## config.mk

```make
export PLATFORM = ihp-sg13g2
export DESIGN_NAME = sdhci_card_detect
export DESIGN_NICKNAME = d
export VERILOG_FILES = /design/src/rtl/sdhci_card_detect.sv
export SDC_FILE = /design/constraint.sdc
export NUM_CORES = 1
export LEC_CHECK = 0
export BUFFER_PORTS_ARGS = -buffer_cell sg13g2_buf_2
export CAP_MARGIN = 20
export CORE_UTILIZATION = 55
export CTS_CLUSTER_SIZE = 4
export DETAILED_ROUTE_END_ITERATION = 12
export PLACE_DENSITY = 0.76
export RECOVER_POWER = 50
export SYNTH_ARGS = -nofsm -noshare
export SYNTH_HDL_FRONTEND = slang
export SYNTH_SLANG_ARGS = --single-unit
export TNS_END_PERCENT = 5
```

## constraint.sdc

```tcl
create_clock -name clk_i -period 2.85 [get_ports clk_i]
set_clock_uncertainty 0.15 [all_clocks]
set_input_delay 0.1425 -clock clk_i [delete_from_list [all_inputs] [get_ports clk_i]]
set_output_delay 0.1425 -clock clk_i [all_outputs]
set_load 0.02 [all_outputs]
```

## src/rtl/sdhci_card_detect.sv

```systemverilog
// Card-detect / write-protect front end: pin synchronisers, CD debounce FSM and
// insertion/removal event pulses for the SDHCI Present State and interrupt logic.
module sdhci_card_detect #(
    parameter int unsigned DebounceCycles = 50000,
    parameter bit          CdActiveLow    = 1'b1
) (
    input  logic clk_i,
    input  logic rst_ni,
    input  logic card_detect_i,
    input  logic write_protect_i,
    input  logic cd_test_level_i,
    input  logic cd_signal_select_i,
    output logic card_inserted_o,
    output logic card_state_stable_o,
    output logic card_detect_pin_level_o,
    output logic write_protect_pin_level_o,
    output logic card_insertion_o,
    output logic card_removal_o
);

    localparam int unsigned     CntW   = $clog2(DebounceCycles);
    localparam logic [CntW-1:0] CntMax = CntW'(DebounceCycles - 1);

    typedef enum logic [2:0] {
        StInit,
        StRemoved,
        StInserted,
        StDebIns,
        StDebRem
    } state_e;

    logic [1:0]      cd_sync_q;
    logic [1:0]      wp_sync_q;
    logic            pres_pin;
    logic            pres;
    logic            pres_prev_q;
    state_e          state_q;
    logic [CntW-1:0] cnt_q;
    logic            insertion_q;
    logic            removal_q;

    // CD synchroniser resets to the not-present pin level so no phantom card appears.
    always_ff @(posedge clk_i or negedge rst_ni) begin
        if (!rst_ni) begin
            cd_sync_q <= {2{CdActiveLow}};
            wp_sync_q <= 2'b00;
        end else begin
            cd_sync_q <= {cd_sync_q[0], card_detect_i};
            wp_sync_q <= {wp_sync_q[0], write_protect_i};
        end
    end

    assign pres_pin = cd_sync_q[1] ^ CdActiveLow;
    assign pres     = cd_signal_select_i ? cd_test_level_i : pres_pin;

    always_ff @(posedge clk_i or negedge rst_ni) begin
        if (!rst_ni) begin
            state_q     <= StInit;
            cnt_q       <= '0;
            pres_prev_q <= 1'b0;
            insertion_q <= 1'b0;
            removal_q   <= 1'b0;
        end else begin
            pres_prev_q <= pres;
            insertion_q <= 1'b0;
            removal_q   <= 1'b0;
            case (state_q)
                StInit: begin
                    if (pres != pres_prev_q) begin
                        cnt_q <= '0;
                    end else if (cnt_q == CntMax) begin
                        state_q <= pres ? StInserted : StRemoved;
                        cnt_q   <= '0;
                    end else begin
                        cnt_q <= cnt_q + CntW'(1);
                    end
                end
                StRemoved: begin
                    if (pres) begin
                        state_q <= StDebIns;
                        cnt_q   <= '0;
                    end
                end
                StInserted: begin
                    if (!pres) begin
                        state_q <= StDebRem;
                        cnt_q   <= '0;
                    end
                end
                // A bounce outranks the commit check, even on the last count.
                StDebIns: begin
                    if (!pres) begin
                        state_q <= StRemoved;
                    end else if (cnt_q == CntMax) begin
                        state_q     <= StInserted;
                        insertion_q <= 1'b1;
                    end else begin
                        cnt_q <= cnt_q + CntW'(1);
                    end
                end
                StDebRem: begin
                    if (pres) begin
                        state_q <= StInserted;
                    end else if (cnt_q == CntMax) begin
                        state_q   <= StRemoved;
                        removal_q <= 1'b1;
                    end else begin
                        cnt_q <= cnt_q + CntW'(1);
                    end
                end
                default: begin
                    state_q <= StInit;
                    cnt_q   <= '0;
                end
            endcase
        end
    end

    assign card_inserted_o           = (state_q == StInserted) || (state_q == StDebRem);
    assign card_state_stable_o       = (state_q == StInserted) || (state_q == StRemoved);
    assign card_detect_pin_level_o   = pres_pin;
    assign write_protect_pin_level_o = wp_sync_q[1];
    assign card_insertion_o          = insertion_q;
    assign card_removal_o            = removal_q;

endmodule

```

==> metrics.yaml, run 1 <==
synth:
  synth.net_count: 155
  synth-seq-cells: 26
  synth_top_area_cell: "dfrbpq_1"
  syn_area_um2: 2530
  ys_types: 30
  synth_area_per_cell_um2: 17.0
  yosysSeqAreaShare: 0.504
  netlist.area_leader.share: 0.504
  synth_area_leaders: "dfrbpq_1, xor2_1, nor2_1"
  ys_warn_count: 1
  synth_cells: 149
drt:
  vias_per_cell: 6.74
  wl_mm: 3.89
  wl_metal3_mm: 1.64
  drt-initial-drc-count: 88
  route.detailed.drc: 0
  ant_nets: 0
  drtPass1Iterations: 4
  avgRoutedWirePerCell_um: 22.6
  via_count: 1159
  wl_metal4_um: 232
  wl_metal2_mm: 2.00
hold_path:
  hold_class: "register to register"
power:
  power_switching_uw: 120
  combPwrFrac: 0.080
  leakage_uw: 0.110
  p_sw_frac: 0.173
  seqPwrFrac: 0.759
  p_clk_frac: 0.160
  powerDensity_nw_per_um2: 253
  intPower_uw: 571
  peakVddDrop_mv: 1.59
cts:
  cts_max_level: 2
  cts_buffer_depth: 2
  clk_latency_ps: 210
  cts.sinks: 26
  cts_root_buf: "buf_2"
  numCtsBuffers: 5
  cts_tree: "done"
  path_clk_slew_ps: 80
  ctsResizeCount: 0
place:
  place_congestion: 0.464
  post_dp_cell_area_um2: 2640
  post-dp-hpwl_mm: 2.88
  portBuffers: 11
  post-place-ws_ps: 1170
final_layout:
  mostFrequentLayoutCells: "dfrbpq_1, nor2_1, buf_1"
  postLayoutCoreUtil: 0.632
  syn2layout_area_growth_pct: 7.96
  drive_gt1_frac: 0.0872
  antenna-diode-count: 0
  multi_input_area_um2: 1180
  fin_nets: 178
  stdcell_area_um2: 2730
  regArea_um2: 1270
  fillers: 220
  final_common_cell: "dfrbpq_1"
global_routing:
  grt_pass1_wl_mm: 6.78
  grt_max_degree: 9
  grt_pass1_vias: 1185
  antenna_found_initial: 0
  grt_overflow: 0
  grt_util_all_layers: 0.0579
sta:
  fmax_ghz: 0.549
  rsz0062_at_grt: "no"
  setup_violations: 0
  period_share: 0.639
  fin_crit_ps: 1820
  worst_pin_slew_ps: 538
  slew_headroom: 0.785
  drv_fanout: 0
  drv_slew: 0
  hold_violations: 0
  finalSetupTns_ps: 0
  fin_ws_ps: 1030
setup_path:
  path_max_fanout: 7
  end_kind: "register"
  start_kind: "register"
  crit_slowest_cell: "a221oi_1"
  crit_family: "simple AND/OR/NAND/NOR gates"
  cp_cell_sequence: "nand4_1, nor3_1, nand2_2, and3_1, a221oi_1, nor2_1"
  path_class: "register to register"
  worst-path-buf-inv: 0
  max_stage_delay_ps: 330
  required_ps: 2770
  cp.arrival_ps: 1740
floorplanning:
  die_area_um2: 10600
  rows: 17
  die_y_um: 103
  start_util: 0.586
  fp.dieW_um: 103
  tap_cells: 0
  core_um2: 4320
  ios: 12
job:
  drv_cap: 0
status:
  status: "completed"
==> flip-flops by register name (all words and copies together), names as in the netlist <==
register and cells:
card_removal_o 1, card_insertion_o 1, cd_sync_q 2, wp_sync_q 2, state_q 3, pres_prev_q 1
cnt_q 16
==> worst paths after layout <==
kind	from	endpoint	slack [ps]	cells past startpoint
hold / removal	wp_sync_q[0]	wp_sync_q[1]	60	0
min in group asynchronous	rst_ni	cnt_q[0]	370	2
setup / recovery	cnt_q[2]	cnt_q[8]	1030	6
max in group asynchronous	rst_ni	cnt_q[9]	1620	4
setup reg to reg	cnt_q[2]	cnt_q[8]	1030	6
hold reg to reg	wp_sync_q[0]	wp_sync_q[1]	60	0
==> Yosys cell counts (all sizes together) <==
master,number
nand4,4
inv,5
o21ai,12
nor2,15
and3,5
or2,5
dfrbpq,26
nor2b,3
a21oi,7
buf,6
a21o,3
nand3b,1
mux2,2
or3,4
nand2,11
nand2b,4
xor2,8
a221oi,3
xnor2,4
or4,1
and2,3
nor3,5
nor4,5
and4,2
nand3,5
==> through the flow <==
| step | power, uW | instances | hold slack, ps |
|---|---|---|---|
| after floorplan | 568 | 149 | 24.7 |
| after global placement | 585 | 162 | 35.4 |
| after detailed placement | 587 | 162 | 36.9 |
| after CTS | 696 | 172 | 58.1 |
| after global routing | 717 | 172 | 63.2 |
| final | 691 | 172 | 55.8 |
==> worst reg2reg max path, stage delays in order (launching register included) <==
cell and delay (ps):
dfrbpq_1 250, nand4_1 220, nor3_1 310, nand2_2 180
and3_1 130, a221oi_1 330, nor2_1 110
==> layout make-up <==
type | count | share of cell area
Clock buffer | 5 | 0.0166
Clock inverter | 2 | 0.00399
Inverter | 5 | 0.00997
Multi-Input combinational cell | 112 | 0.431
Sequential cell | 26 | 0.466
Timing Repair Buffer | 22 | 0.0724
==> layer usage <==
| layer | vias up | share of wire | track usage |
|---|---|---|---|
| Metal5 | - | 0.0049 | 0 |
| Metal4 | 2 | 0.060 | 0.00232 |
| Metal3 | 42 | 0.42 | 0.0859 |
| Metal2 | 526 | 0.51 | 0.153 |
| Metal1 | 589 | - | - |
==> logic make-up after synthesis <==
family,after synthesis,synth area share
xor gates and xnor gates,12,0.0689
and+or+nand+nor,73,0.284
buffers and inverters,11,0.0287
DFF,26,0.504
muxes,2,0.0143
AOI/OAI and AO/OA,25,0.100
==> power by group through the flow <==
| stage | registers (uW) | logic [uW] | clock network [uW] |
|---|---|---|---|
| global placement | 533 | 51.5 | 0 |
| finish | 524 | 55.6 | 111 |
| global route | 524 | 63.1 | 130 |
| detailed placement | 535 | 52.9 | 0 |
| CTS | 524 | 56.1 | 116 |
| floorplan | 533 | 35.4 | 0 |
==> timing repair <==
item | 4_1_cts | 5_1_grt
endpoints found under the hold margin | 5 | 0
setup buffers | 0 | 0
hold buffers | 3 | 0
Power figures use the tool's default switching activity.
==> inputs of run 2 (changes only) <==
Settings changed: ABC_AREA from default to 1, CORE_UTILIZATION 55 to 52.
Clock period 2.85 ns to 1.49 ns, I/O delays scaled along.
==> run 2 against run 1 <==
The run now ends with negative setup slack unresolved; critical endpoint is now cnt_q[14]; power grew to 2.6 times the previous value; sequential power up 110%; sequential share of layout area shrank 1.7 points; synthesized cell count is 13% higher; maximum frequency rose by 22%; wire length increased by 5.4%; via count increased by 5.2%; sequential cell count did not move; clock power is 95% higher; final area rose by 4.7%; final cell count increased by 25%.
==> metrics.yaml, run 2 <==
final_layout:
  final_cells: 215  # was 172
  largest_register: "cnt_q"  # unchanged
  drive_gt1_frac: 0.177  # was 0.0872
  syn2layout_area_growth_pct: 17.5  # was 7.96%
  fin_nets: 221  # was 178
  antenna-diode-count: 0  # unchanged
  largest_reg_flops: 16  # unchanged
  final_common_cell: "nor2_1"  # was dfrbpq_1
  mostFrequentLayoutCells: "nor2_1, inv_1, buf_1"  # was dfrbpq_1, nor2_1, buf_1
  reg_top3: "cnt_q (16), state_q (3)"  # unchanged
  postLayoutCoreUtil: 0.657  # was 0.632
cts:
  cts_max_level: 2  # unchanged
  path_clk_slew_ps: 80  # about the same
  cts.sinks: 26  # unchanged
  numCtsBuffers: 5  # unchanged
  cts_root_buf: "buf_2"  # unchanged
  cts_tree: "done"  # unchanged
  cts_buffer_depth: 2  # unchanged
  clk_latency_ps: 210  # about the same
global_routing:
  use_metal4: 0.00183  # was 0.00232
  gr-usage-metal2: 0.155  # was 0.153
  grt_use_metal3: 0.0859  # about the same
  busiest_layer: "Metal2"  # unchanged
  grt_pass1_vias: 1192  # was 1,185
  grt_util_all_layers: 0.0582  # was 0.0579
  grt_pass1_wl_mm: 6.82  # was 6.78 mm
  antenna_found_initial: 0  # unchanged
  grt_overflow: 0  # unchanged
  grt_max_degree: 9  # unchanged
synth:
  synth-seq-cells: 26  # unchanged
  syn_area_um2: 2430  # was 2530 um2
  synth_comb_area_leader: "simple AND/OR/NAND/NOR gates"  # unchanged
  synth_top_area_cell: "dfrbpq_1"  # unchanged
  synth.most_common_cell: "nor2_1"  # was dfrbpq_1
  synth_commonest_cells: "nor2_1, dfrbpq_1, inv_1"  # was dfrbpq_1, nor2_1, o21ai_1
  synth_cells: 169  # was 149
  synth_area_per_cell_um2: 14.4  # was 17.0 um2
  muxShareOfSynthArea: 0  # was 0.0143
  ys_warn_count: 1  # unchanged
  netlist.area_leader.share: 0.524  # was 0.504
  yosysSeqAreaShare: 0.524  # was 0.504
  synth_area_leaders: "dfrbpq_1, nor2_1, nand2_1"  # was dfrbpq_1, xor2_1, nor2_1
  yosys.area_share.simple: 0.353  # was 0.284
  synth_ff_type: "dfrbpq_1"  # unchanged
  synth.net_count: 175  # was 155
  ys_types: 22  # was 30
  synth_compound_area_frac: 0.0500  # was 0.100
  synthXorXnorAreaFrac: 0.00597  # was 0.0689
setup_path:
  reg2reg_slack_ps: -6  # was 1030 ps
  cp_cell_sequence: "nand2_2, nor3_2, nand3_1, nor2_2, nand2_2, nor3_2, nand3_1, buf_1, inv_1, nor3_1"  # was nand4_1, nor3_1, nand2_2, and3_1, a221oi_1, nor2_1
  path_max_fanout: 5  # was 7
  start_kind: "register"  # unchanged
  r2r_cells: 10  # was 6
  crit_slowest_cell: "dfrbpq_2"  # was a221oi_1
  path_class: "register to register"  # unchanged
  cp.arrival_ps: 1450  # was 1740 ps
  end_kind: "register"  # unchanged
  regToRegStartpoint: "cnt_q[0]"  # was cnt_q[2]
  max_stage_delay_ps: 210  # was 330 ps
  reg2reg_to: "cnt_q[14]"  # was cnt_q[8]
  required_ps: 1450  # was 2770 ps
floorplanning:
  rows: 17  # unchanged
  tap_cells: 0  # unchanged
  die_y_um: 103  # about the same
  die_area_um2: 10700  # was 10,600 um2
  ios: 12  # unchanged
  fp.dieW_um: 103  # about the same
  start_util: 0.559  # was 0.586
  core_um2: 4350  # was 4320 um2
power:
  p_clk_frac: 0.120  # was 0.160
  seqPwrFrac: 0.601  # was 0.759
  intPower_uw: 1290  # was 571 uW
  leakage_uw: 0.107  # was 0.110 uW
  powerDensity_nw_per_um2: 630  # was 253 nW/um2
  combPwrFrac: 0.279  # was 0.080
  p_total_uw: 1800  # was 691 uW
  p_sw_frac: 0.283  # was 0.173
  peakVddDrop_mv: 8.35  # was 1.59 mV
  power_switching_uw: 509  # was 120 uW
drt:
  wl_mm: 4.10  # was 3.89 mm
  via_count: 1219  # was 1,159
  ant_nets: 0  # unchanged
  avgRoutedWirePerCell_um: 19.1  # was 22.6 um
  drtPass1Iterations: 4  # unchanged
  vias_per_cell: 5.67  # was 6.74
  drt-initial-drc-count: 74  # was 88
  route.detailed.drc: 0  # unchanged
sta:
  rsz0062_at_grt: "yes"  # was no
  setup_violations: 1  # was 0
  fmax_ghz: 0.669  # was 0.549 GHz
  drv_slew: 0  # unchanged
  finalSetupTns_ps: -5.86  # was 0 ps
  hold_violations: 0  # unchanged
  slew_headroom: 0.892  # was 0.785
  fin_ws_ps: -5.86  # was 1030 ps
  fin_crit_ps: 1500  # was 1820 ps
  drv_fanout: 0  # unchanged
  period_share: 1.00  # was 0.639
  worst_pin_slew_ps: 271  # was 538 ps
hold_path:
  hold_depth: 5  # was 0
  hold_class: "input port to register"  # was register to register
  hold_end: "card_removal_o"  # was wp_sync_q[1]
  hold_start: "cd_signal_select_i"  # was wp_sync_q[0]
place:
  place_congestion: 0.454  # was 0.464
  post-dp-hpwl_mm: 3.00  # was 2.88 mm
  dp.cells: 188  # was 162
  portBuffers: 11  # unchanged
status:
  status: "complete, but fails checks"  # was completed
  violations: "negative setup slack"
job:
  drv_cap: 0  # unchanged
==> run 2: how the worst max path moves through the flow <==
stage          slack (ps)         start   endpoint  cells past startpoint
2_1_floorplan         140  cd_sync_q[1]  cnt_q[15]                     10
3_3_place_gp           20  cd_sync_q[1]  cnt_q[15]                     10
3_5_place_dp          -70  cd_sync_q[1]  cnt_q[15]                     10
4_1_cts              0.04  cd_sync_q[1]  cnt_q[15]                     12
5_1_grt              -120      cnt_q[0]  cnt_q[15]                     10
6_report               -6      cnt_q[0]  cnt_q[14]                     10
==> run 2: kinds of logic after synthesis <==
family / count (synthesis)
flops: 26
simple gates: 101
buf+inv: 28
compound gates: 13
xor+xnor: 1
==> run 2: worst max-delay path: cells and delay by family, from the launching register on <==
kind / cells / cell delay [ps]
DFF: 1 / 210
buffers and inverters: 2 / 130
and+or+nand+nor: 8 / 920
==> run 2: layout make-up <==
type                            instances  area, um2
Clock buffer                            5       45.4
Clock inverter                          2       10.9
Fill cell                             223       1490
Inverter                               27        149
Multi-Input combinational cell        115       1020
Sequential cell                        26       1280
Timing Repair Buffer                   40        345
==> run 2: repair_timing <==
item | 4_1_cts | 5_1_grt
resized for setup | 0 | 14
gates cloned | 0 | 0
pin swaps | 4 | 8
hold buffers | 4 | 0
endpoints found under the hold margin | 7 | 0
setup endpoints to repair | 9 | 18
setup buffers | 5 | 11
==> run 2: routing by layer <==
metal / vias to the layer above / wire, um / part of all wire
Metal5: - / 0 / 0
Metal2: 530 / 2160 / 0.53
Metal4: 0 / 299 / 0.073
Metal1: 640 / - / -
Metal3: 49 / 1640 / 0.40
==> run 2: per-stage QoR <==
step | hold WS (ps) | cell area [um2] | setup WS [ps]
final | 46.4 | 2860 | -5.86
after global routing | 26.7 | 2860 | -118
after CTS | 29.3 | 2740 | 0.0385
after detailed placement | 17.1 | 2580 | -66.9
after global placement | 18.8 | 2580 | 18.9
after floorplan | -43.3 | 2430 | 140
==> run 2: power by group through the flow <==
stage	Combinational (uW)	Clock, uW	Sequential, uW
finish	501	216	1080
global route	562	265	1090
CTS	463	228	1070
detailed placement	449	0	1090
global placement	429	0	1080
floorplan	321	0	1080
==> inputs of run 3 (changes only) <==
Settings changed: CELL_PAD_IN_SITES_DETAIL_PLACEMENT from default to 1, CELL_PAD_IN_SITES_GLOBAL_PLACEMENT from default to 2, CORE_MARGIN from default to 20, CORE_UTILIZATION 52 to 34, PLACE_DENSITY 0.76 to default, PLACE_DENSITY_LB_ADDON from default to 0.1.
==> run 3 against run 2 <==
The flow now finishes without violations; final cell count is 3.7% higher; wire length is 7.0% higher; final area up 4.0%; maximum frequency rose by 2.6%; global-route usage is 1.8 points lower; worst setup slack improved by 39 ps; die area grew 45%; largest cell class unchanged.
==> metrics.yaml, run 3 (synthesis gave the netlist of run 2 again) <==
hold_path:
  hold_start: "cd_sync_q[0]"  # was cd_signal_select_i
  hold_class: "register to register"  # was input port to register
  hold_end: "cd_sync_q[1]"  # was card_removal_o
  hold_depth: 0  # was 5
setup_path:
  cp_cell_sequence: "buf_1, buf_1, buf_1, buf_1, buf_1, buf_1, buf_1, buf_1, buf_1, buf_1, buf_1, buf_2"  # was nand2_2, nor3_2, nand3_1, nor2_2, nand2_2, nor3_2, nand3_1, buf_1, inv_1, nor3_1
  reg2reg_slack_ps: 80  # was -6 ps
  path_common_cell: "buf_1"
  path_class: "register to output pin"  # was register to register
  reg2reg_to: "cnt_q[13]"  # was cnt_q[14]
  max_stage_delay_ps: 200  # was 210 ps
  end_kind: "output pin"  # was register
  crit_slowest_cell: "dfrbpq_1"  # was dfrbpq_2
  cp.arrival_ps: 1230  # was 1450 ps
  regToRegStartpoint: "cd_sync_q[1]"  # was cnt_q[0]
  start_kind: "register"  # unchanged
  required_ps: 1270  # was 1450 ps
  cp-startpoint: "cd_sync_q[1]"  # was cnt_q[0]
  r2r_cells: 11  # was 10
  path_max_fanout: 2  # was 5
final_layout:
  mostFrequentLayoutCells: "buf_1, nor2_1, nand2_1"  # was nor2_1, inv_1, buf_1
  fin_nets: 229  # was 221
  stdcell_area_um2: 2970  # was 2860 um2
  reg_top3: "cnt_q (16), state_q (3)"  # unchanged
  final_common_cell: "buf_1"  # was nor2_1
  largest_register: "cnt_q"  # unchanged
  drive_gt1_frac: 0.215  # was 0.177
  syn2layout_area_growth_pct: 22.2  # was 17.5%
  largest_reg_flops: 16  # unchanged
  fillers: 496  # was 223
  antenna-diode-count: 0  # unchanged
job:
  drv_cap: 0  # unchanged
floorplanning:
  rows: 21  # was 17
  die_y_um: 125  # was 103 um
  core_um2: 6670  # was 4350 um2
  fp.dieW_um: 125  # was 103 um
  start_util: 0.365  # was 0.559
  tap_cells: 0  # unchanged
  die_area_um2: 15500  # was 10,700 um2
  ios: 12  # unchanged
sta:
  fmax_ghz: 0.686  # was 0.669 GHz
  drv_slew: 0  # unchanged
  setup_violations: 0  # was 1
  fin_ws_ps: 32.7  # was -5.86 ps
  hold_violations: 0  # unchanged
  slew_headroom: 0.888  # was 0.892
  worst_pin_slew_ps: 280  # was 271 ps
  finalSetupTns_ps: 0  # was -5.86 ps
  worst_hold_slack_ps: 47.2  # was 46.4 ps
  period_share: 0.978  # was 1.00
  fin_crit_ps: 1460  # was 1500 ps
  drv_fanout: 0  # unchanged
drt:
  wl_mm: 4.39  # was 4.10 mm
  via_count: 1182  # was 1,219
  wl_metal4_um: 79  # was 299 um
  wl_metal2_mm: 2.40  # was 2.16 mm
  drtPass1Iterations: 4  # unchanged
  avgRoutedWirePerCell_um: 19.7  # was 19.1 um
  ant_nets: 0  # unchanged
  wl_metal3_mm: 1.91  # was 1.64 mm
  route.detailed.drc: 0  # unchanged
  vias_per_cell: 5.30  # was 5.67
  drt-initial-drc-count: 33  # was 74
status:
  status: "completed"  # was complete, but fails checks
cts:
  numCtsBuffers: 5  # unchanged
  cts_max_level: 2  # unchanged
  cts.sinks: 26  # unchanged
  path_clk_slew_ps: 50  # was 80 ps
  cts_tree: "done"  # unchanged
  clk_latency_ps: 200  # was 210 ps
  cts_root_buf: "buf_4"  # was buf_2
  cts_buffer_depth: 2  # unchanged
global_routing:
  grt_util_all_layers: 0.0399  # was 0.0582
  grt_max_degree: 9  # unchanged
  grt_pass1_wl_mm: 6.96  # was 6.82 mm
  grt_overflow: 0  # unchanged
  antenna_found_initial: 0  # unchanged
  grt_pass1_vias: 1215  # was 1,192
place:
  post-dp-hpwl_mm: 3.18  # was 3.00 mm
  post_dp_cell_area_um2: 2630  # was 2580 um2
  portBuffers: 11  # unchanged
  place_congestion: 0.480  # was 0.454
  post-place-ws_ps: -12.9  # was -66.9 ps
power:
  p_total_uw: 1920  # was 1800 uW
  peakVddDrop_mv: 4.43  # was 8.35 mV
  leakage_uw: 0.220  # was 0.107 uW
  powerDensity_nw_per_um2: 645  # was 630 nW/um2
run 3: worst max-delay path, delay by kind of cell, from the launching register on:
kind     cells  cell delay (ps)
buf+inv     12              840
flops        1              200
run 3: layout make-up:
cell class | instances | area (um2) | share of cell area
clock inverter | 2 | 10.9 | 0.00366
timing repair buffer | 48 | 414 | 0.139
multi-input combinational | 115 | 1030 | 0.346
clock buffer | 5 | 72.6 | 0.0244
inverter | 27 | 160 | 0.0537
sequential | 26 | 1290 | 0.433
run 3: metrics by stage:
stage	util	std cells
3_5_place_dp	0.394	191
4_1_cts	0.419	204
5_1_grt	0.446	223
2_1_floorplan	-	169
3_3_place_gp	0.394	191
6_report	0.446	223
run 3: how the worst max path moves through the flow:
stage                                    to  cells past startpoint
floorplan                         cnt_q[15]                     10
global placement                  cnt_q[11]                      9
detailed placement                cnt_q[15]                     10
CTS                               cnt_q[15]                     11
global route        card_detect_pin_level_o                     12
finish              card_detect_pin_level_o                     12
run 3: repair_timing:
item                                   CTS  global route
pin swaps                                5            13
resized for setup                        3            20
hold buffers                             3             0
endpoints found under the hold margin    6             0
setup endpoints to repair                2            18
cloned                                   0             0
setup buffers                            3            19
run 3: per-layer routing:
layer,global-route usage,up-vias,part of all wire
Metal4,0,2,0.018
Metal2,0.102,508,0.55
Metal1,-,658,-
Metal3,0.0624,14,0.43
Metal5,0,-,0.00046
run 3: where the power goes:
| part | internal (uW) | switching, uW |
|---|---|---|
| registers | 1050 | 36.3 |
| logic | 218 | 327 |
| clock network | 128 | 161 |
| total | 1390 | 524 |
